[config.mk]
export PLATFORM = asap7
export DESIGN_NAME = cpu_control_unit_flat
export DESIGN_NICKNAME = d
export VERILOG_FILES = /design/src/rtl/cpu_pkg.sv /design/src/rtl/cpu_control_unit_if.sv /design/src/rtl/cpu_opcode_decode.sv /design/src/rtl/cpu_control_unit.sv /design/src/flat_wrapper.sv
export SDC_FILE = /design/constraint.sdc
export NUM_CORES = 1
export LEC_CHECK = 0
export ABC_CLOCK_PERIOD_IN_PS = 590
export BUFFER_PORTS_ARGS = -buffer_cell BUFx2_ASAP7_75t_R
export CORE_MARGIN = 0.5
export CORE_UTILIZATION = 60
export CORNER = TC
export DETAILED_ROUTE_END_ITERATION = 16
export GPL_TIMING_DRIVEN = 0
export PLACE_DENSITY_LB_ADDON = 0.3
export SLEW_MARGIN = 15
export SYNTH_ARGS = -nofsm -noshare
export SYNTH_HDL_FRONTEND = slang
export SYNTH_SLANG_ARGS = --single-unit
[constraint.sdc]
# times in ps, capacitances in fF
create_clock -name clk -period 590 [get_ports clk]
set_clock_uncertainty 5 [all_clocks]
set_input_delay 118 -clock clk [delete_from_list [all_inputs] [get_ports clk]]
set_output_delay 118 -clock clk [all_outputs]
set_load 1 [all_outputs]
[src/rtl/cpu_pkg.sv]
// cpu_pkg: opcodes, sequencer state encoding and default widths for the accumulator CPU.
// Latency: n/a (declarations only).
// Backpressure: n/a.
package cpu_pkg;

    localparam int ADDR_W_DEF = 8;
    localparam int DATA_W_DEF = 16;

    localparam logic [7:0] OP_STORE  = 8'h01;
    localparam logic [7:0] OP_LOAD   = 8'h02;
    localparam logic [7:0] OP_ADD    = 8'h03;
    localparam logic [7:0] OP_SUB    = 8'h04;
    localparam logic [7:0] OP_JMPGE  = 8'h05;
    localparam logic [7:0] OP_JMP    = 8'h06;
    localparam logic [7:0] OP_HALT   = 8'h07;
    localparam logic [7:0] OP_MPY    = 8'h08;
    localparam logic [7:0] OP_DIV    = 8'h09;
    localparam logic [7:0] OP_AND    = 8'h0A;
    localparam logic [7:0] OP_OR     = 8'h0B;
    localparam logic [7:0] OP_NOTX   = 8'h0C;
    localparam logic [7:0] OP_SHL    = 8'h0D;
    localparam logic [7:0] OP_SHR    = 8'h0E;
    localparam logic [7:0] OP_NOTACC = 8'h0F;

    typedef enum logic [2:0] {
        FETCH,
        DECODE,
        OPERAND,
        EXECUTE,
        STORE,
        JUMP,
        HALT
    } state_t;

endpackage

[src/rtl/cpu_control_unit_if.sv]
// cpu_control_unit_if: req/ack memory port between the control unit (master) and memory (slave).
// Latency: n/a (wiring only).
// Backpressure: master holds mem_rd/mem_wr and mem_addr until mem_ack is sampled high.
interface cpu_control_unit_if
    import cpu_pkg::*;
#(
    parameter int ADDR_W = ADDR_W_DEF,
    parameter int DATA_W = DATA_W_DEF
);
    logic [ADDR_W-1:0] mem_addr;
    logic              mem_rd;
    logic              mem_wr;
    logic [DATA_W-1:0] mem_wdata;
    logic [DATA_W-1:0] mem_rdata;
    logic              mem_ack;

    modport master (output mem_addr, mem_rd, mem_wr, mem_wdata, input mem_rdata, mem_ack);
    modport slave  (input mem_addr, mem_rd, mem_wr, mem_wdata, output mem_rdata, mem_ack);
endinterface

[src/rtl/cpu_opcode_decode.sv]
// cpu_opcode_decode: classifies an 8-bit opcode into the sequencer's dispatch controls.
// Latency: combinational.
// Backpressure: none.
module cpu_opcode_decode
    import cpu_pkg::*;
(
    input  logic [7:0] opcode,
    output logic       needs_operand,
    output logic       writes_acc,
    output logic       gate_acc,
    output logic       gate_x,
    output logic       is_store,
    output logic       is_jump,
    output logic       is_halt
);

    // Opcode classes; anything unlisted falls through as a NOP in the sequencer.
    always_comb begin
        needs_operand = ((opcode >= OP_LOAD) && (opcode <= OP_SUB)) ||
                        ((opcode >= OP_MPY)  && (opcode <= OP_NOTX));
        gate_x        = (opcode >= OP_SHL) && (opcode <= OP_NOTACC);
        writes_acc    = needs_operand || gate_x;
        gate_acc      = (opcode == OP_LOAD) || (opcode == OP_NOTX);
        is_store      = (opcode == OP_STORE);
        is_jump       = (opcode == OP_JMPGE) || (opcode == OP_JMP);
        is_halt       = (opcode == OP_HALT);
    end

endmodule

[src/rtl/cpu_control_unit.sv]
// cpu_control_unit: multi-cycle fetch/decode/execute sequencer feeding the ALU; optional SINGLE_STEP_EN adds a step input.
// Latency (zero-wait memory): NOP 2, register ALU/store/jump 3, operand ALU 4 cycles; +1 per memory wait cycle.
// Backpressure: memory requests and address held until mem_ack; with SINGLE_STEP_EN, fetch waits for a step pulse.
module cpu_control_unit
    import cpu_pkg::*;
#(
    parameter int                ADDR_W   = ADDR_W_DEF,
    parameter int                DATA_W   = DATA_W_DEF,
    parameter logic [ADDR_W-1:0] RESET_PC = '0
) (
    input  logic              clk,
    input  logic              rst,
`ifdef SINGLE_STEP_EN
    input  logic              step,
`endif
    cpu_control_unit_if.master mem,
    input  logic [DATA_W-1:0] acc_num,
    output logic [8:0]        fn,
    output logic              c7,
    output logic              c14,
    output logic [DATA_W-1:0] alu_x,
    output logic              acc_we,
    output logic [ADDR_W-1:0] pc,
    output logic              halted
);

`ifdef SINGLE_STEP_EN
    // Returning to FETCH parks idle until the next step pulse.
    localparam logic FETCH_AUTO = 1'b0;
    logic fetch_go;
    assign fetch_go = step;
`else
    // Returning to FETCH issues the next read straight away.
    localparam logic FETCH_AUTO = 1'b1;
    logic fetch_go;
    assign fetch_go = 1'b1;
`endif

    state_t            state_q, state_d;
    logic [ADDR_W-1:0] pc_q, pc_d;
    logic [DATA_W-1:0] ir_q, ir_d;
    logic [DATA_W-1:0] alu_x_q, alu_x_d;
    logic [ADDR_W-1:0] addr_q, addr_d;
    logic              rd_q, rd_d;
    logic              wr_q, wr_d;
    logic [DATA_W-1:0] wdata_q, wdata_d;
    logic [8:0]        fn_q, fn_d;
    logic              c7_q, c7_d;
    logic              c14_q, c14_d;
    logic              acc_we_q, acc_we_d;
    logic              halted_q, halted_d;

    logic dec_operand, dec_writes, dec_gate_acc, dec_gate_x, dec_store, dec_jump, dec_halt;
    logic [ADDR_W-1:0] ir_addr;

    assign ir_addr = ir_q[ADDR_W-1:0];

    cpu_opcode_decode u_dec (
        .opcode        (ir_q[15:8]),
        .needs_operand (dec_operand),
        .writes_acc    (dec_writes),
        .gate_acc      (dec_gate_acc),
        .gate_x        (dec_gate_x),
        .is_store      (dec_store),
        .is_jump       (dec_jump),
        .is_halt       (dec_halt)
    );

    // Next-state logic; every output is computed one cycle ahead so the registers present it in the target state.
    always_comb begin
        state_d  = state_q;
        pc_d     = pc_q;
        ir_d     = ir_q;
        alu_x_d  = alu_x_q;
        addr_d   = addr_q;
        rd_d     = rd_q;
        wr_d     = wr_q;
        wdata_d  = wdata_q;
        halted_d = halted_q;
        fn_d     = '0;
        c7_d     = 1'b1;
        c14_d    = 1'b1;
        acc_we_d = 1'b0;
        case (state_q)
            FETCH: begin
                if (rd_q) begin
                    if (mem.mem_ack) begin
                        ir_d    = mem.mem_rdata;
                        pc_d    = pc_q + ADDR_W'(1);
                        rd_d    = 1'b0;
                        state_d = DECODE;
                    end
                end else if (fetch_go) begin
                    rd_d   = 1'b1;
                    addr_d = pc_q;
                end
            end
            DECODE: begin
                if (dec_operand) begin
                    rd_d    = 1'b1;
                    addr_d  = ir_addr;
                    state_d = OPERAND;
                end else if (dec_store) begin
                    wr_d    = 1'b1;
                    addr_d  = ir_addr;
                    wdata_d = acc_num;
                    state_d = STORE;
                end else if (dec_jump) begin
                    state_d = JUMP;
                end else if (dec_halt) begin
                    halted_d = 1'b1;
                    state_d  = HALT;
                end else if (dec_writes) begin
                    fn_d     = {1'b0, ir_q[15:8]};
                    c7_d     = dec_gate_acc;
                    c14_d    = dec_gate_x;
                    acc_we_d = 1'b1;
                    state_d  = EXECUTE;
                end else begin
                    rd_d    = FETCH_AUTO;
                    addr_d  = pc_q;
                    state_d = FETCH;
                end
            end
            OPERAND: begin
                if (rd_q && mem.mem_ack) begin
                    alu_x_d  = mem.mem_rdata;
                    rd_d     = 1'b0;
                    fn_d     = {1'b0, ir_q[15:8]};
                    c7_d     = dec_gate_acc;
                    c14_d    = dec_gate_x;
                    acc_we_d = 1'b1;
                    state_d  = EXECUTE;
                end
            end
            EXECUTE: begin
                rd_d    = FETCH_AUTO;
                addr_d  = pc_q;
                state_d = FETCH;
            end
            STORE: begin
                if (wr_q && mem.mem_ack) begin
                    wr_d    = 1'b0;
                    rd_d    = FETCH_AUTO;
                    addr_d  = pc_q;
                    state_d = FETCH;
                end
            end
            JUMP: begin
                // JMPGE falls through on a negative ACC; pc already points past the jump.
                if ((ir_q[15:8] == OP_JMP) || !acc_num[DATA_W-1]) begin
                    pc_d = ir_addr;
                end
                rd_d    = FETCH_AUTO;
                addr_d  = pc_d;
                state_d = FETCH;
            end
            HALT: begin
                state_d = HALT;
            end
            default: begin
                state_d = FETCH;
            end
        endcase
    end

    // State and output registers with synchronous reset; reset also abandons any pending request.
    always_ff @(posedge clk) begin
        if (rst) begin
            state_q  <= FETCH;
            pc_q     <= RESET_PC;
            ir_q     <= '0;
            alu_x_q  <= '0;
            addr_q   <= '0;
            rd_q     <= 1'b0;
            wr_q     <= 1'b0;
            wdata_q  <= '0;
            fn_q     <= '0;
            c7_q     <= 1'b1;
            c14_q    <= 1'b1;
            acc_we_q <= 1'b0;
            halted_q <= 1'b0;
        end else begin
            state_q  <= state_d;
            pc_q     <= pc_d;
            ir_q     <= ir_d;
            alu_x_q  <= alu_x_d;
            addr_q   <= addr_d;
            rd_q     <= rd_d;
            wr_q     <= wr_d;
            wdata_q  <= wdata_d;
            fn_q     <= fn_d;
            c7_q     <= c7_d;
            c14_q    <= c14_d;
            acc_we_q <= acc_we_d;
            halted_q <= halted_d;
        end
    end

    assign mem.mem_addr  = addr_q;
    assign mem.mem_rd    = rd_q;
    assign mem.mem_wr    = wr_q;
    assign mem.mem_wdata = wdata_q;
    assign fn            = fn_q;
    assign c7            = c7_q;
    assign c14           = c14_q;
    assign alu_x         = alu_x_q;
    assign acc_we        = acc_we_q;
    assign pc            = pc_q;
    assign halted        = halted_q;

endmodule

[src/flat_wrapper.sv]
// flat-port wrapper written by rule: the top's interface ports become plain ports
module cpu_control_unit_flat import cpu_pkg::*;
#(
    parameter int                ADDR_W   = ADDR_W_DEF,
    parameter int                DATA_W   = DATA_W_DEF,
    parameter logic [ADDR_W-1:0] RESET_PC = '0
)
  (clk, rst, acc_num, fn, c7, c14, alu_x, acc_we, pc, halted, mem_mem_addr, mem_mem_rd, mem_mem_wr, mem_mem_wdata, mem_mem_rdata, mem_mem_ack);
  cpu_control_unit_if #(.ADDR_W(ADDR_W), .DATA_W(DATA_W)) mem_i ();
  input  logic clk;
  input  logic rst;
  input  logic [DATA_W-1:0] acc_num;
  output logic [8:0] fn;
  output logic c7;
  output logic c14;
  output logic [DATA_W-1:0] alu_x;
  output logic acc_we;
  output logic [ADDR_W-1:0] pc;
  output logic halted;
  output wire logic [$bits(mem_i.mem_addr)-1:0] mem_mem_addr;
  output wire logic [$bits(mem_i.mem_rd)-1:0] mem_mem_rd;
  output wire logic [$bits(mem_i.mem_wr)-1:0] mem_mem_wr;
  output wire logic [$bits(mem_i.mem_wdata)-1:0] mem_mem_wdata;
  input wire logic [$bits(mem_i.mem_rdata)-1:0] mem_mem_rdata;
  input wire logic [$bits(mem_i.mem_ack)-1:0] mem_mem_ack;
  assign mem_mem_addr = mem_i.mem_addr;
  assign mem_mem_rd = mem_i.mem_rd;
  assign mem_mem_wr = mem_i.mem_wr;
  assign mem_mem_wdata = mem_i.mem_wdata;
  assign mem_i.mem_rdata = mem_mem_rdata;
  assign mem_i.mem_ack = mem_mem_ack;
  cpu_control_unit #(.ADDR_W(ADDR_W), .DATA_W(DATA_W), .RESET_PC(RESET_PC)) u_core (.clk(clk), .rst(rst), .mem(mem_i), .acc_num(acc_num), .fn(fn), .c7(c7), .c14(c14), .alu_x(alu_x), .acc_we(acc_we), .pc(pc), .halted(halted));
endmodule
## Word level (Yosys, flattened, before mapping)

Cells that the tools add are included.

- Flip-flop bits (word level): 82
- Output and inout port bits: 63
- Input bits: 35
- Logic and storage cells: 139

- Multiplexer cells: 64
- Magnitude comparators: 6
- Equality and inequality tests: 26
- Bitwise logic cells: 3
- Add/sub/neg operators: 1
- Reductions and logical operators: 26

Operator list:

| operator | count |
|---|---|
| 8-bit 2-to-1 mux | 12 |
| 8-bit one-hot mux with 5 select lines | 1 |
| 9-bit 2-to-1 mux | 4 |
| 1-bit 2-to-1 mux | 30 |
| 8-bit by 3-bit == test with 1-bit output, second input constant | 3 |
| 3-bit 2-to-1 mux | 8 |
| 9-bit one-hot mux with 2 select lines | 1 |
| 8-bit by 4-bit greater-or-equal comparator with 1-bit output, second input constant | 2 |
| 8-bit by 4-bit <= comparator with 1-bit output, second input constant | 2 |
| 8-bit one-hot mux with 2 select lines | 1 |
| 3-bit one-hot mux with 5 select lines | 1 |
| 3-bit by 2-bit inequality test with 1-bit output, second input constant | 4 |
| 5-bit nonzero test | 2 |
| 3-bit == test, second input constant | 3 |
| 3-bit AND reduction | 3 |
| 8-bit by 1-bit adder with 8-bit output, second input constant | 1 |
| 8-bit by 1-bit == test with 1-bit output, second input constant | 1 |
| 8-bit by 2-bit == test with 1-bit output, second input constant | 1 |
| 8-bit by 4-bit == test with 1-bit output, second input constant | 1 |
| 8-bit by 2-bit greater-or-equal comparator with 1-bit output, second input constant | 1 |
| 8-bit by 3-bit <= comparator with 1-bit output, second input constant | 1 |
| 2-bit by 1-bit inequality test with 1-bit output, second input constant | 4 |
| 4-bit by 2-bit inequality test with 1-bit output, second input constant | 2 |
| 1-bit one-hot mux with 2 select lines | 4 |
| other kinds (18) | 33 |

## Longest topological paths before layout

Gate-level depths: netlist (run 1).

- Depth in word-level cells: 10
- Mapped depth: 8
- Depth with buffers taken out: 5

## Cells and area by module

Synthesis (run 1) repeated with hierarchy kept, for this count alone.

- Cells, all modules: 494
- Area, all modules: 61.440 µm²

Modules (own cells, without submodules):

| module | area each (µm²) | cells an instance | instances |
|---|---|---|---|
| cpu_control_unit | 59.253 | 471 | 1 |
| cpu_opcode_decode | 2.187 | 23 | 1 |

## Worst setup path before layout (run 1)

No wires, ideal clock.

- Path kind: input-to-reg
- Start point: in mem_mem_ack
- End point: reg u_core.pc_q[6] (netlist: u_core.pc[6])
- Cell stages on the path: 7
- Arrival time: 316.4 ps
- Setup slack: 248.5 ps
- Cell sequence: BUFx2 -> INVx1 -> OR4x1 -> BUFx3 -> NAND2x1 -> OA21x2 -> OA211x2

- Word-level cells in the longest chain between the ends: 2

RTL lines:

| what | line | text |
|---|---|---|
| start, declared | flat_wrapper.sv:25 | `input wire logic [$bits(mem_i.mem_ack)-1:0] mem_mem_ack;` |
| 2-bit inequality test (no line) | -- |  |
| 3-bit AND reduction (no line) | -- |  |
| end signal, assigned | cpu_control_unit.sv:185 | `pc_q <= pc_d;` |
| end, declared | cpu_control_unit.sv:40 | `logic [ADDR_W-1:0] pc_q, pc_d;` |

Every way passes these cells.
A chain may end at the register's enable or synchronous reset.

## Worst setup path after layout (run 1)

- Start point: reg u_core.ir_q[13]
- End point: reg u_core.addr_q[6] (netlist: u_core.mem.mem_addr[6])

- Word-level cells in the longest chain between the ends: 6

RTL lines:

| what | line | text |
|---|---|---|
| start, declared | cpu_control_unit.sv:41 | `logic [DATA_W-1:0] ir_q, ir_d;` |
| start signal, assigned | cpu_control_unit.sv:186 | `ir_q <= ir_d;` |
| 8-bit by 2-bit greater-or-equal comparator with 1-bit output, or another cell as far along | cpu_opcode_decode.sv:19 | `needs_operand = ((opcode >= OP_LOAD) && (opcode <= OP_SUB)) \|\|` |
| 1-bit logical AND (on tied branches) | cpu_opcode_decode.sv:19, cpu_opcode_decode.sv:20 |  |
| 1-bit logical OR | cpu_opcode_decode.sv:19 |  |
| 1-bit logical OR | cpu_opcode_decode.sv:22 | `writes_acc = needs_operand \|\| gate_x;` |
| 4-bit by 3-bit inequality test with 1-bit output (no line) | -- |  |
| 6-bit AND reduction (no line) | -- |  |
| end signal, assigned | cpu_control_unit.sv:188 | `addr_q <= addr_d;` |
| end, declared | cpu_control_unit.sv:43 | `logic [ADDR_W-1:0] addr_q, addr_d;` |

Parallel ways exist; a longest one is shown, timed or not.

==> out/qor.tcl, run 1 <==
set qor(outcome) {finished clean}
set qor(cts.clk_slew.worst_paths_ps) 40
set qor(layout_common_cells) {BUFx2_ASAP7_75t_R (130), INVx1_ASAP7_75t_R (81), DFFHQNx1_ASAP7_75t_R (81), OA211x2_ASAP7_75t_R (76), NAND2x1_ASAP7_75t_R (55)}
set qor(routed_wl_microns) 1240
set qor(timing_worst_slew_pin_value_ps) 72.8
set qor(post_cts_resized) 0
set qor(leading_cell_type_in_the_layout_fill_and_taps_excluded) {BUFx2_ASAP7_75t_R}
set qor(setup_slack_of_the_worst_register_to_register_path_ps) 265
set qor(slowest_stage) {DFFHQNx1_ASAP7_75t_R}
set qor(critical-path-max-stage-delay_ps) 77
set qor(post-route-period-util_pct) 55.0
set qor(yosys.area.top_type) {DFFHQNx1_ASAP7_75t_R}
set qor(clock_sinks) 81
set qor(detailroute.via_count) 4734
set qor(cp_data_required_time_ps) 640
set qor(end_kind) {flop}
set qor(synth_warnings) 1
set qor(setup_viol) 0
set qor(insertedDiodeCount) 0
set qor(die_x_microns) 11.1
set qor(cts_hold_buf) 0
set qor(cts_htree_levels) 3
set qor(vias_in_the_first_global_route) 4465
set qor(synth.net_count) 521
set qor(critical_path_s_top_delay_family) {simple AND/OR/NAND/NOR gates}
set qor(standby_leakage_power_nw) 70.6
set qor(ys_seq_elements) 81
set qor(drtIter0Drc) 73
set qor(clockRootBuffer) {BUFx2_ASAP7_75t_R}
set qor(cts_tree) {done}
set qor(fin_setup_tns_ps) 0
set qor(drive_above_1_share_pct) 44.2
set qor(path_cells) {AND4x2 -> AND5x2 -> BUFx12f -> OA21x2 -> AO211x2 -> OA211x2}
set qor(power_frac_comb_pct) 18.6
set qor(synth.area.top_cells) {DFFHQNx1_ASAP7_75t_R (39%), OA211x2_ASAP7_75t_R (15%), NAND2x1_ASAP7_75t_R (7.9%)}
set qor(worst_setup_path_start_kind) {flop}
set qor(cts_made_buffers) 9
set qor(hold_class) {flop to flop}
set qor(synth_largest_type_area_fraction_pct) 38.8
set qor(remaining_drc_errors) 0
set qor(port_buffers) 93
set qor(grt-ovfl-total) 0
set qor(max_cap_viol_count) 0
set qor(placementRows) 37
set qor(layout_net_count) 625
set qor(final_hold_viol_count) 0
set qor(core-area_sq_um) 99.8
set qor(cts_max_path_buffers) 2
set qor(post_synth_inst_count) 486
set qor(cp_data_arrival_time_ps) 374
set qor(synth.cell_area_sq_um) 60.8
set qor(timing.final.max_slew_violations) 0
set qor(irDropWorstVdd_v) 0.00223
set qor(cts_post_setup_buffers_inserted) 0
set qor(design_power_total_uw) 365
set qor(die_y_microns) 11.1
set qor(avgRoutedWirePerCell_microns) 1.85
set qor(timing.final.crit_period_ps) 325
set qor(globalplace.congestion) 0.567
set qor(worst-path-max-fanout) 10
set qor(vias_per_cell) 7.08
set qor(die_area_sq_um) 123
set qor(crit_buf_inv) 1
set qor(postRouteAntennaNets) 0
set qor(cp_class) {flop to flop}
set qor(final_core_util_pct) 72.2
set qor(synthesis.area_per_instance_sq_um) 0.125
set qor(timing.max_slew.rel_slack_pct) 77.3
set qor(cell_internal_pwr_uw) 265
set qor(fmax_mhz) 3080
set qor(power_switching_uw) 100
set qor(setup_repair_after_global_routing_missed_its_margin) {no}
set qor(initial_utilization_pct) 60.9
set qor(clock_latency_ps) 69
set qor(grt_max_degree) 15
set qor(final.hold.worst_slack_ps) 55.6
set qor(switching_part_of_the_total_power_pct) 27.5
set qor(track_usage_pct) 12.6
set qor(power.share.sequential_pct) 48.2
set qor(ys_seq_area_share_pct) 38.8
set qor(first_pass_grt_wire_length_microns) 1990
set qor(first_pass_iters) 4
set qor(area_delta_synth_final_pct) 18.5
set qor(clock_power_share_pct) 33.2
set qor(num_io_pins) 98
set qor(p_per_area_nw_per_um2) 5060
set qor(number_of_library_cell_types_mapped_by_synthesis) 37
set qor(dp_hpwl_microns) 920
## logic make-up after synthesis
| logic type | share of synthesized area (%) |
|---|---|
| AO/OA/AOI/OAI | 29.1 |
| AND/OR/NAND/NOR | 20.3 |
| buffers and inverters | 11.6 |
| flip-flops | 38.8 |
| other | 0.0719 |
## final timing paths
path,startpoint,to,cells past startpoint
hold / removal,u_core.ir_q[15],u_core.fn[7],1
hold reg to reg,u_core.ir_q[15],u_core.fn[7],1
setup / recovery,u_core.ir_q[13],u_core.mem.mem_addr[6],6
setup reg to reg,u_core.ir_q[13],u_core.mem.mem_addr[6],6
## power by group through the flow
stage,clock network (mW),logic [mW],registers (mW)
after floorplan,0,0.0534,0.183
after detailed placement,0,0.0672,0.183
final,0.121,0.0680,0.176
after CTS,0.122,0.0675,0.176
after global placement,0,0.0666,0.183
after global routing,0.127,0.0709,0.176
## flip-flops by register name, indices dropped and copies added, names as in the netlist, 3 cells and up
name,flops
u_core.alu_x,16
u_core.ir_q,16
u_core.mem.mem_wdata,16
u_core.fn,8
u_core.mem.mem_addr,8
u_core.pc,8
u_core.state_q,3
## Yosys cell counts
cell and count:
BUFx3_ASAP7_75t_R 8, NAND3x1_ASAP7_75t_R 1, NAND2x1_ASAP7_75t_R 55, AO211x2_ASAP7_75t_R 6, AO32x1_ASAP7_75t_R 6, DFFHQNx1_ASAP7_75t_R 81, AO21x1_ASAP7_75t_R 35, NOR3x2_ASAP7_75t_R 1
NOR3x1_ASAP7_75t_R 1, OA21x2_ASAP7_75t_R 13, OR5x1_ASAP7_75t_R 8, BUFx4_ASAP7_75t_R 1, AND5x2_ASAP7_75t_R 2, INVx1_ASAP7_75t_R 81, AO31x2_ASAP7_75t_R 1, INVx2_ASAP7_75t_R 1
AND4x2_ASAP7_75t_R 2, OR2x2_ASAP7_75t_R 3, AO221x1_ASAP7_75t_R 2, OR4x2_ASAP7_75t_R 1, TIELOx1_ASAP7_75t_R 1, BUFx4f_ASAP7_75t_R 2, BUFx2_ASAP7_75t_R 28, AND2x2_ASAP7_75t_R 6
OR4x1_ASAP7_75t_R 6, AND4x1_ASAP7_75t_R 2, BUFx6f_ASAP7_75t_R 1, OAI21x1_ASAP7_75t_R 10, AND3x1_ASAP7_75t_R 7, OR3x1_ASAP7_75t_R 11, OA22x2_ASAP7_75t_R 1, AND5x1_ASAP7_75t_R 2
NOR2x1_ASAP7_75t_R 19, OA211x2_ASAP7_75t_R 76, AOI211x1_ASAP7_75t_R 1, AOI21x1_ASAP7_75t_R 3, BUFx12f_ASAP7_75t_R 1
## metal layers
metal | vias up | wire length [microns] | GRT usage, %
M1 | 1877 | - | -
M2 | 2454 | 464 | 28.5
M3 | 339 | 603 | 25.3
M4 | 64 | 131 | 3.95
M5 | 0 | 38 | 3.81
M6 | 0 | 0 | 0
M7 | - | 0 | 0
## layout make-up
cell class	count	area, sq um
Buffer	41	3.48
Clock buffer	13	1.85
Clock inverter	3	0.467
Fill cell	521	27.7
Inverter	82	3.60
Multi-Input combinational cell	281	30.1
Sequential cell	81	23.6
Tap cell	74	2.16
Tie cell	1	0.0437
Timing Repair Buffer	93	6.78
## through the flow
stage,instance area (sq um),setup WS (ps),instances
finish,72.1,265,669
floorplan,60.8,248,486
global route,72.1,257,669
global placement,69.8,221,653
detailed placement,69.8,222,653
CTS,72.1,268,669
## worst register-to-register path: stages (launching register included)
cell                  delay [ps]
DFFHQNx1_ASAP7_75t_R          77
AND4x2_ASAP7_75t_R            58
AND5x2_ASAP7_75t_R            60
BUFx12f_ASAP7_75t_R           29
OA21x2_ASAP7_75t_R            30
AO211x2_ASAP7_75t_R           29
OA211x2_ASAP7_75t_R           26
No activity file was read; power rests on OpenSTA's default activity.
==> run 2, diff against run 1 <==
--- a/config.mk
+++ b/config.mk
@@ -5,10 +5,10 @@
 export SDC_FILE = /design/constraint.sdc
 export NUM_CORES = 1
 export LEC_CHECK = 0
-export ABC_CLOCK_PERIOD_IN_PS = 590
+export ABC_CLOCK_PERIOD_IN_PS = 300
 export BUFFER_PORTS_ARGS = -buffer_cell BUFx2_ASAP7_75t_R
 export CORE_MARGIN = 0.5
-export CORE_UTILIZATION = 60
+export CORE_UTILIZATION = 56
 export CORNER = TC
 export DETAILED_ROUTE_END_ITERATION = 16
 export GPL_TIMING_DRIVEN = 0
==> constraint.sdc (replaced) <==
# times in ps, capacitances in fF
create_clock -name clk -period 300 [get_ports clk]
set_clock_uncertainty 5 [all_clocks]
set_input_delay 60 -clock clk [delete_from_list [all_inputs] [get_ports clk]]
set_output_delay 60 -clock clk [all_outputs]
set_load 1 [all_outputs]
==> out/qor.tcl, run 2 (synthesis gave the netlist of run 1 again) <==
set qor(outcome) {finished clean} ;# unchanged
set qor(insertedDiodeCount) 0 ;# unchanged
set qor(cts_max_path_buffers) 2 ;# unchanged
set qor(avgRoutedWirePerCell_microns) 1.86 ;# was 1.85 microns
set qor(top_usage_layer) {M2} ;# unchanged
set qor(core-area_sq_um) 106 ;# was 99.8 sq um
set qor(max_cap_viol_count) 0 ;# unchanged
set qor(standby_leakage_power_nw) 72.3 ;# was 70.6 nW
set qor(final_hold_viol_count) 0 ;# unchanged
set qor(vias_per_cell) 7.13 ;# was 7.08
set qor(clockRootBuffer) {BUFx2_ASAP7_75t_R} ;# unchanged
set qor(area_delta_synth_final_pct) 19.8 ;# was 18.5%
set qor(worst_setup_path_start_kind) {flop} ;# unchanged
set qor(holdCritStartpoint) {acc_num[1]} ;# was u_core.ir_q[15]
set qor(setup_viol) 0 ;# unchanged
set qor(timing.max_slew.rel_slack_pct) 80.3 ;# was 77.3%
set qor(layout_net_count) 633 ;# was 625
set qor(fill_cells) 569 ;# was 521
set qor(startpoint) {u_core.pc[3]} ;# was u_core.ir_q[13]
set qor(worst_path_most_repeated_cell) {OR4x1_ASAP7_75t_R}
set qor(cts_tree) {done} ;# unchanged
set qor(postRouteAntennaNets) 0 ;# unchanged
set qor(cts_htree_levels) 3 ;# unchanged
set qor(timing_worst_slew_pin_value_ps) 63.2 ;# was 72.8 ps
set qor(seqCellArea_sq_um) 23.6 ;# unchanged
set qor(grt-ovfl-total) 0 ;# unchanged
set qor(track_usage_pct) 11.8 ;# was 12.6%
set qor(remaining_drc_errors) 0 ;# unchanged
set qor(cp_data_arrival_time_ps) 359 ;# was 374 ps
set qor(post-route-period-util_pct) 98.5 ;# was 55.0%
set qor(drtIter0Drc) 103 ;# was 73
set qor(design_power_total_uw) 716 ;# was 365 uW
set qor(fmax_mhz) 3380 ;# was 3080 MHz
set qor(cp_class) {flop to flop} ;# unchanged
set qor(vias_in_the_first_global_route) 4464 ;# was 4465
set qor(timing.final.max_slew_violations) 0 ;# unchanged
set qor(grt_util_m4_pct) 3.46 ;# was 3.95%
set qor(end_kind) {flop} ;# unchanged
set qor(r2r_start) {u_core.pc[3]} ;# was u_core.ir_q[13]
set qor(p_per_area_nw_per_um2) 9830 ;# was 5060 nW/um^2
set qor(detailroute.via_count) 4844 ;# was 4734
set qor(die_y_microns) 11.4 ;# was 11.1 microns
set qor(port_buffers) 93 ;# unchanged
set qor(irDropWorstVdd_v) 0.00504 ;# was 0.00223 V
set qor(leading_cell_type_in_the_layout_fill_and_taps_excluded) {BUFx2_ASAP7_75t_R} ;# unchanged
set qor(critical-path-max-stage-delay_ps) 77 ;# about the same
set qor(groute.layer.m2.usage_pct) 27.0 ;# was 28.5%
set qor(clock_latency_ps) 69 ;# about the same
set qor(dp_worst_setup_slack_ps) -17.9 ;# was 222 ps
set qor(globalRoutem3Util_pct) 23.6 ;# was 25.3%
set qor(multi_input_area_sq_um) 30.3 ;# was 30.1 sq um
set qor(initial_utilization_pct) 57.2 ;# was 60.9%
set qor(drive_above_1_share_pct) 45.4 ;# was 44.2%
set qor(cts.clk_slew.worst_paths_ps) 45 ;# was 40 ps
set qor(routed_wl_microns) 1260 ;# was 1240 microns
set qor(num_io_pins) 98 ;# unchanged
set qor(worst_slack_ps) 4.43 ;# was 265 ps
set qor(first_pass_grt_wire_length_microns) 2020 ;# was 1990 microns
set qor(hold_class) {primary input to flop} ;# was flop to flop
set qor(grt_max_degree) 15 ;# unchanged
set qor(timing.final.crit_period_ps) 296 ;# was 325 ps
set qor(die_x_microns) 11.4 ;# was 11.1 microns
set qor(dp_hpwl_microns) 936 ;# was 920 microns
set qor(cts_made_buffers) 9 ;# unchanged
set qor(globalplace.congestion) 0.573 ;# was 0.567
set qor(path_cells) {OR4x1 -> OR4x1 -> OR3x1 -> AO32x1 -> OA211x2} ;# was AND4x2 -> AND5x2 -> BUFx12f -> OA21x2 -> AO211x2 -> OA211x2
set qor(placementRows) 38 ;# was 37
set qor(slowest_stage) {DFFHQNx1_ASAP7_75t_R} ;# unchanged
set qor(layout_common_cells) {BUFx2_ASAP7_75t_R (129), INVx1_ASAP7_75t_R (81), DFFHQNx1_ASAP7_75t_R (81), OA211x2_ASAP7_75t_R (76), NAND2x1_ASAP7_75t_R (52)} ;# was BUFx2_ASAP7_75t_R (130), INVx1_ASAP7_75t_R (81), DFFHQNx1_ASAP7_75t_R (81), OA211x2_ASAP7_75t_R (76), NAND2x1_ASAP7_75t_R (55)
set qor(die_area_sq_um) 130 ;# was 123 sq um
set qor(cp_data_required_time_ps) 364 ;# was 640 ps
set qor(first_pass_iters) 4 ;# unchanged
set qor(setup_repair_after_global_routing_missed_its_margin) {no} ;# unchanged
set qor(clock_sinks) 81 ;# unchanged
set qor(worst-path-max-fanout) 6 ;# was 10
-- run 2: changes by cell type in the layout (fill, tap and decap cells not counted) --
cell / delta
BUFx3_ASAP7_75t_R: +7
BUFx2_ASAP7_75t_R: -1
CKINVDCx5p33_ASAP7_75t_R: -1
NAND2x1_ASAP7_75t_R: -3
INVx3_ASAP7_75t_R: -1
BUFx10_ASAP7_75t_R: -1
INVx6_ASAP7_75t_R: +1
BUFx6f_ASAP7_75t_R: +1
INVx5_ASAP7_75t_R: +1
BUFx4f_ASAP7_75t_R: +2
NAND2x2_ASAP7_75t_R: +3
-- run 2: metrics by stage --
| step | area, sq um | setup TNS [ps] | std cells | hold WS (ps) | utilization [%] |
|---|---|---|---|---|---|
| after global placement | 69.8 | -164 | 655 | 57.7 | 65.6 |
| after CTS | 72.4 | 0 | 676 | 8.53 | 68.0 |
| after floorplan | 60.8 | 0 | 486 | 54.9 | - |
| final | 72.9 | 0 | 679 | 8.86 | 68.5 |
| after detailed placement | 69.8 | -209 | 655 | 58.1 | 65.6 |
| after global routing | 72.9 | 0 | 679 | 2.08 | 68.5 |
-- run 2: path summary, 6_finish.rpt --
kind	end	slack [ps]	depth (start not counted)
hold reg to reg	u_core.mem.mem_wr	57	1
setup reg to reg	u_core.pc[7]	4	5
setup / recovery	u_core.pc[7]	4	5
hold / removal	u_core.mem.mem_wdata[1]	9	2
-- run 2: final cells by class --
type	instances	share of cell area, %
multi-input cells	281	41.5
plain buffers	41	4.86
clock inverters	3	0.400
well taps	76	3.04
clock buffers	13	2.42
tie cells	1	0.0600
flip-flops and latches	81	32.4
repair buffers	101	10.3
inverters	82	4.94
-- run 2: critical path: cells and delay by family (launching register included) --
kind	cells	cell delay (ps)
AO/OA/AOI/OAI	2	63
flip-flops	1	77
AND/OR/NAND/NOR	3	149
-- run 2: metal layers --
metal,vias up,wire (microns)
M1,1893,-
M2,2537,484
M3,349,605
M4,65,130
M5,0,38
M6,0,0
M7,-,0
-- run 2: power by group --
group / internal, mW / switching, mW
registers: 0.336 / 0.00786
logic: 0.0664 / 0.0730
clock network: 0.114 / 0.119
-- run 2: what timing repair did --
item / in CTS / in global routing
endpoints found under the setup margin: 31 / 41
hold buffers: 1 / 0
endpoints found under the hold margin: 2 / 0
resized for setup: 2 / 4
gates cloned: 0 / 0
pin swaps: 2 / 3
setup buffers: 4 / 3
==> run 3, diff against run 2 <==
--- a/config.mk
+++ b/config.mk
@@ -12,6 +12,7 @@
 export CORNER = TC
 export DETAILED_ROUTE_END_ITERATION = 16
 export GPL_TIMING_DRIVEN = 0
+export HOLD_SLACK_MARGIN = 6.0
 export PLACE_DENSITY_LB_ADDON = 0.3
 export SLEW_MARGIN = 15
 export SYNTH_ARGS = -nofsm -noshare
==> constraint.sdc (replaced) <==
# times in ps, capacitances in fF
create_clock -name clk -period 300 [get_ports clk]
set_clock_uncertainty 5 [all_clocks]
set_input_delay 45 -clock clk [delete_from_list [all_inputs] [get_ports clk]]
set_output_delay 45 -clock clk [all_outputs]
set_load 1 [all_outputs]
==> out/qor.tcl, run 3 (synthesis gave the netlist of run 1 again) <==
set qor(fmax_mhz) 3390 ;# was 3380 MHz
set qor(placementRows) 38 ;# unchanged
set qor(cts_made_buffers) 9 ;# unchanged
set qor(insertedDiodeCount) 0 ;# unchanged
set qor(dp_hpwl_microns) 936 ;# unchanged
set qor(remaining_drc_errors) 0 ;# unchanged
set qor(core-area_sq_um) 106 ;# unchanged
set qor(cts_tree) {done} ;# unchanged
set qor(first_pass_grt_wire_length_microns) 2090 ;# was 2020 microns
set qor(detailroute.via_count) 4966 ;# was 4844
set qor(cts_max_path_buffers) 2 ;# unchanged
set qor(fin_setup_tns_ps) 0 ;# unchanged
set qor(timing.max_slew.rel_slack_pct) 80.6 ;# was 80.3%
set qor(timing.final.max_slew_violations) 0 ;# unchanged
set qor(cts_htree_levels) 3 ;# unchanged
set qor(vias_per_cell) 6.91 ;# was 7.13
set qor(worst_slack_ps) 4.62 ;# was 4.43 ps
set qor(drtIter0Drc) 116 ;# was 103
set qor(drive_above_1_share_pct) 48.8 ;# was 45.4%
set qor(postLayoutCellArea_sq_um) 75.8 ;# was 72.9 sq um
set qor(cp_class) {flop to flop} ;# unchanged
set qor(clockRootBuffer) {BUFx2_ASAP7_75t_R} ;# unchanged
set qor(clock_latency_ps) 69 ;# about the same
set qor(cts.clk_slew.worst_paths_ps) 45 ;# about the same
set qor(cp_data_arrival_time_ps) 359 ;# about the same
set qor(detailed_place.area_sq_um) 69.8 ;# unchanged
set qor(first_pass_iters) 4 ;# unchanged
set qor(worst_r2r_path_depth) 5 ;# unchanged
set qor(num_io_pins) 98 ;# unchanged
set qor(area_delta_synth_final_pct) 24.6 ;# was 19.8%
set qor(setup_repair_after_global_routing_missed_its_margin) {no} ;# unchanged
set qor(outcome) {finished clean} ;# unchanged
set qor(irDropWorstVdd_v) 0.00515 ;# was 0.00504 V
set qor(layout_net_count) 673 ;# was 633
set qor(setup_slack_of_the_worst_register_to_register_path_ps) 5 ;# was 4 ps
set qor(r2r_start) {u_core.pc[3]} ;# unchanged
set qor(post-route-period-util_pct) 98.5 ;# about the same
set qor(leading_cell_type_in_the_layout_fill_and_taps_excluded) {BUFx2_ASAP7_75t_R} ;# unchanged
set qor(worst-path-max-fanout) 6 ;# unchanged
set qor(max_cap_viol_count) 0 ;# unchanged
set qor(slowest_stage) {DFFHQNx1_ASAP7_75t_R} ;# unchanged
set qor(avgRoutedWirePerCell_microns) 1.80 ;# was 1.86 microns
set qor(worst_path_most_repeated_cell) {OR4x1_ASAP7_75t_R} ;# unchanged
set qor(routed_wl_microns) 1300 ;# was 1260 microns
set qor(worst_setup_path_start_kind) {flop} ;# unchanged
set qor(initial_utilization_pct) 57.2 ;# unchanged
set qor(worstHoldPathCells) 3 ;# was 2
set qor(routedLengthm2_microns) 482 ;# was 484 microns
set qor(final_hold_viol_count) 0 ;# unchanged
set qor(holdCritStartpoint) {acc_num[3]} ;# was acc_num[1]
set qor(setup_viol) 0 ;# unchanged
set qor(vias_in_the_first_global_route) 4624 ;# was 4464
set qor(path_cells) {OR4x1 -> OR4x1 -> OR3x1 -> AO32x1 -> OA211x2} ;# unchanged
set qor(layout_common_cells) {BUFx2_ASAP7_75t_R (169), INVx1_ASAP7_75t_R (81), DFFHQNx1_ASAP7_75t_R (81), OA211x2_ASAP7_75t_R (76), NAND2x1_ASAP7_75t_R (52)} ;# was BUFx2_ASAP7_75t_R (129), INVx1_ASAP7_75t_R (81), DFFHQNx1_ASAP7_75t_R (81), OA211x2_ASAP7_75t_R (76), NAND2x1_ASAP7_75t_R (52)
set qor(timing.hold.worst_endpoint) {u_core.mem.mem_wdata[3]} ;# was u_core.mem.mem_wdata[1]
set qor(hold_class) {primary input to flop} ;# unchanged
set qor(track_usage_pct) 12.1 ;# was 11.8%
set qor(design_power_total_uw) 725 ;# was 716 uW
set qor(cp_data_required_time_ps) 364 ;# about the same
set qor(clock_sinks) 81 ;# unchanged
set qor(grt_max_degree) 15 ;# unchanged
set qor(dp_worst_setup_slack_ps) -17.9 ;# unchanged
set qor(end_kind) {flop} ;# unchanged
set qor(die_area_sq_um) 130 ;# unchanged
set qor(timing.final.crit_period_ps) 295 ;# was 296 ps
set qor(critical-path-max-stage-delay_ps) 77 ;# about the same
set qor(postRouteAntennaNets) 0 ;# unchanged
set qor(standby_leakage_power_nw) 75.1 ;# was 72.3 nW
set qor(reg2reg_capture_point) {u_core.pc[7]} ;# unchanged
set qor(globalplace.congestion) 0.573 ;# unchanged
set qor(timing_worst_slew_pin_value_ps) 62.2 ;# was 63.2 ps
set qor(routed-wl-m3_microns) 634 ;# was 605 microns
set qor(grt-ovfl-total) 0 ;# unchanged
set qor(p_per_area_nw_per_um2) 9570 ;# was 9830 nW/um^2
set qor(die_x_microns) 11.4 ;# unchanged
set qor(final_core_util_pct) 71.2 ;# was 68.5%
set qor(port_buffers) 93 ;# unchanged
set qor(die_y_microns) 11.4 ;# unchanged
set qor(amount_of_wire_on_m4_after_detailed_routing_microns) 140 ;# was 130 microns
## run 3: through the flow
stage          hold slack, ps  instances
3_5_place_dp             58.1        655
3_3_place_gp             57.7        655
5_1_grt                  6.01        719
4_1_cts                  10.0        708
6_report                 12.6        719
2_1_floorplan            54.9        486
## run 3: routing by layer
layer / vias up / GRT usage, % / part of all wire (%)
M2: 2575 / 27.3 / 37
M7: - / 0 / 0
M4: 61 / 3.64 / 11
M5: 0 / 3.36 / 3.0
M1: 1973 / - / -
M3: 357 / 24.8 / 49
M6: 0 / 0 / 0
## run 3: how the worst max path moves through the flow
stage / from / end / depth (start not counted)
2_1_floorplan: u_core.ir_q[15] / u_core.mem.mem_addr[6] / 6
3_3_place_gp: u_core.ir_q[12] / u_core.mem.mem_addr[6] / 6
3_5_place_dp: u_core.ir_q[12] / u_core.mem.mem_addr[6] / 6
4_1_cts: u_core.ir_q[9] / u_core.fn[5] / 7
5_1_grt: u_core.state_q[0] / u_core.fn[1] / 8
6_report: u_core.pc[3] / u_core.pc[7] / 5
## run 3: what timing repair did
action	CTS	global route
gates resized for setup	2	4
cloned	0	0
pin swaps	2	3
setup buffers	4	3
hold buffers	33	8
hold endpoints to repair	52	8
setup endpoints to repair	31	41
## run 3: cell type report
cell class	count	area, sq um
Tap cell	76	2.22
Tie cell	1	0.0437
Timing Repair Buffer	141	10.4
Sequential cell	81	23.6
Clock buffer	13	1.76
Clock inverter	3	0.292
Inverter	82	3.60
Multi-Input combinational cell	281	30.3
Fill cell	537	30.6
Buffer	41	3.54
## run 3: worst max-delay path: cells and delay by family, from the launching register on
family,cells,cell delay [ps]
AO/OA/AOI/OAI,2,63
flip-flops,1,77
AND/OR/NAND/NOR,3,149
## run 3: power breakdown
| part | leakage, nW | switching (mW) | internal (mW) | total, mW |
|---|---|---|---|---|
| clock network | 2.68 | 0.119 | 0.114 | 0.233 |
| registers | 17.9 | 0.00782 | 0.336 | 0.344 |
| logic | 54.5 | 0.0751 | 0.0730 | 0.148 |
| total | 75.1 | 0.202 | 0.523 | 0.725 |
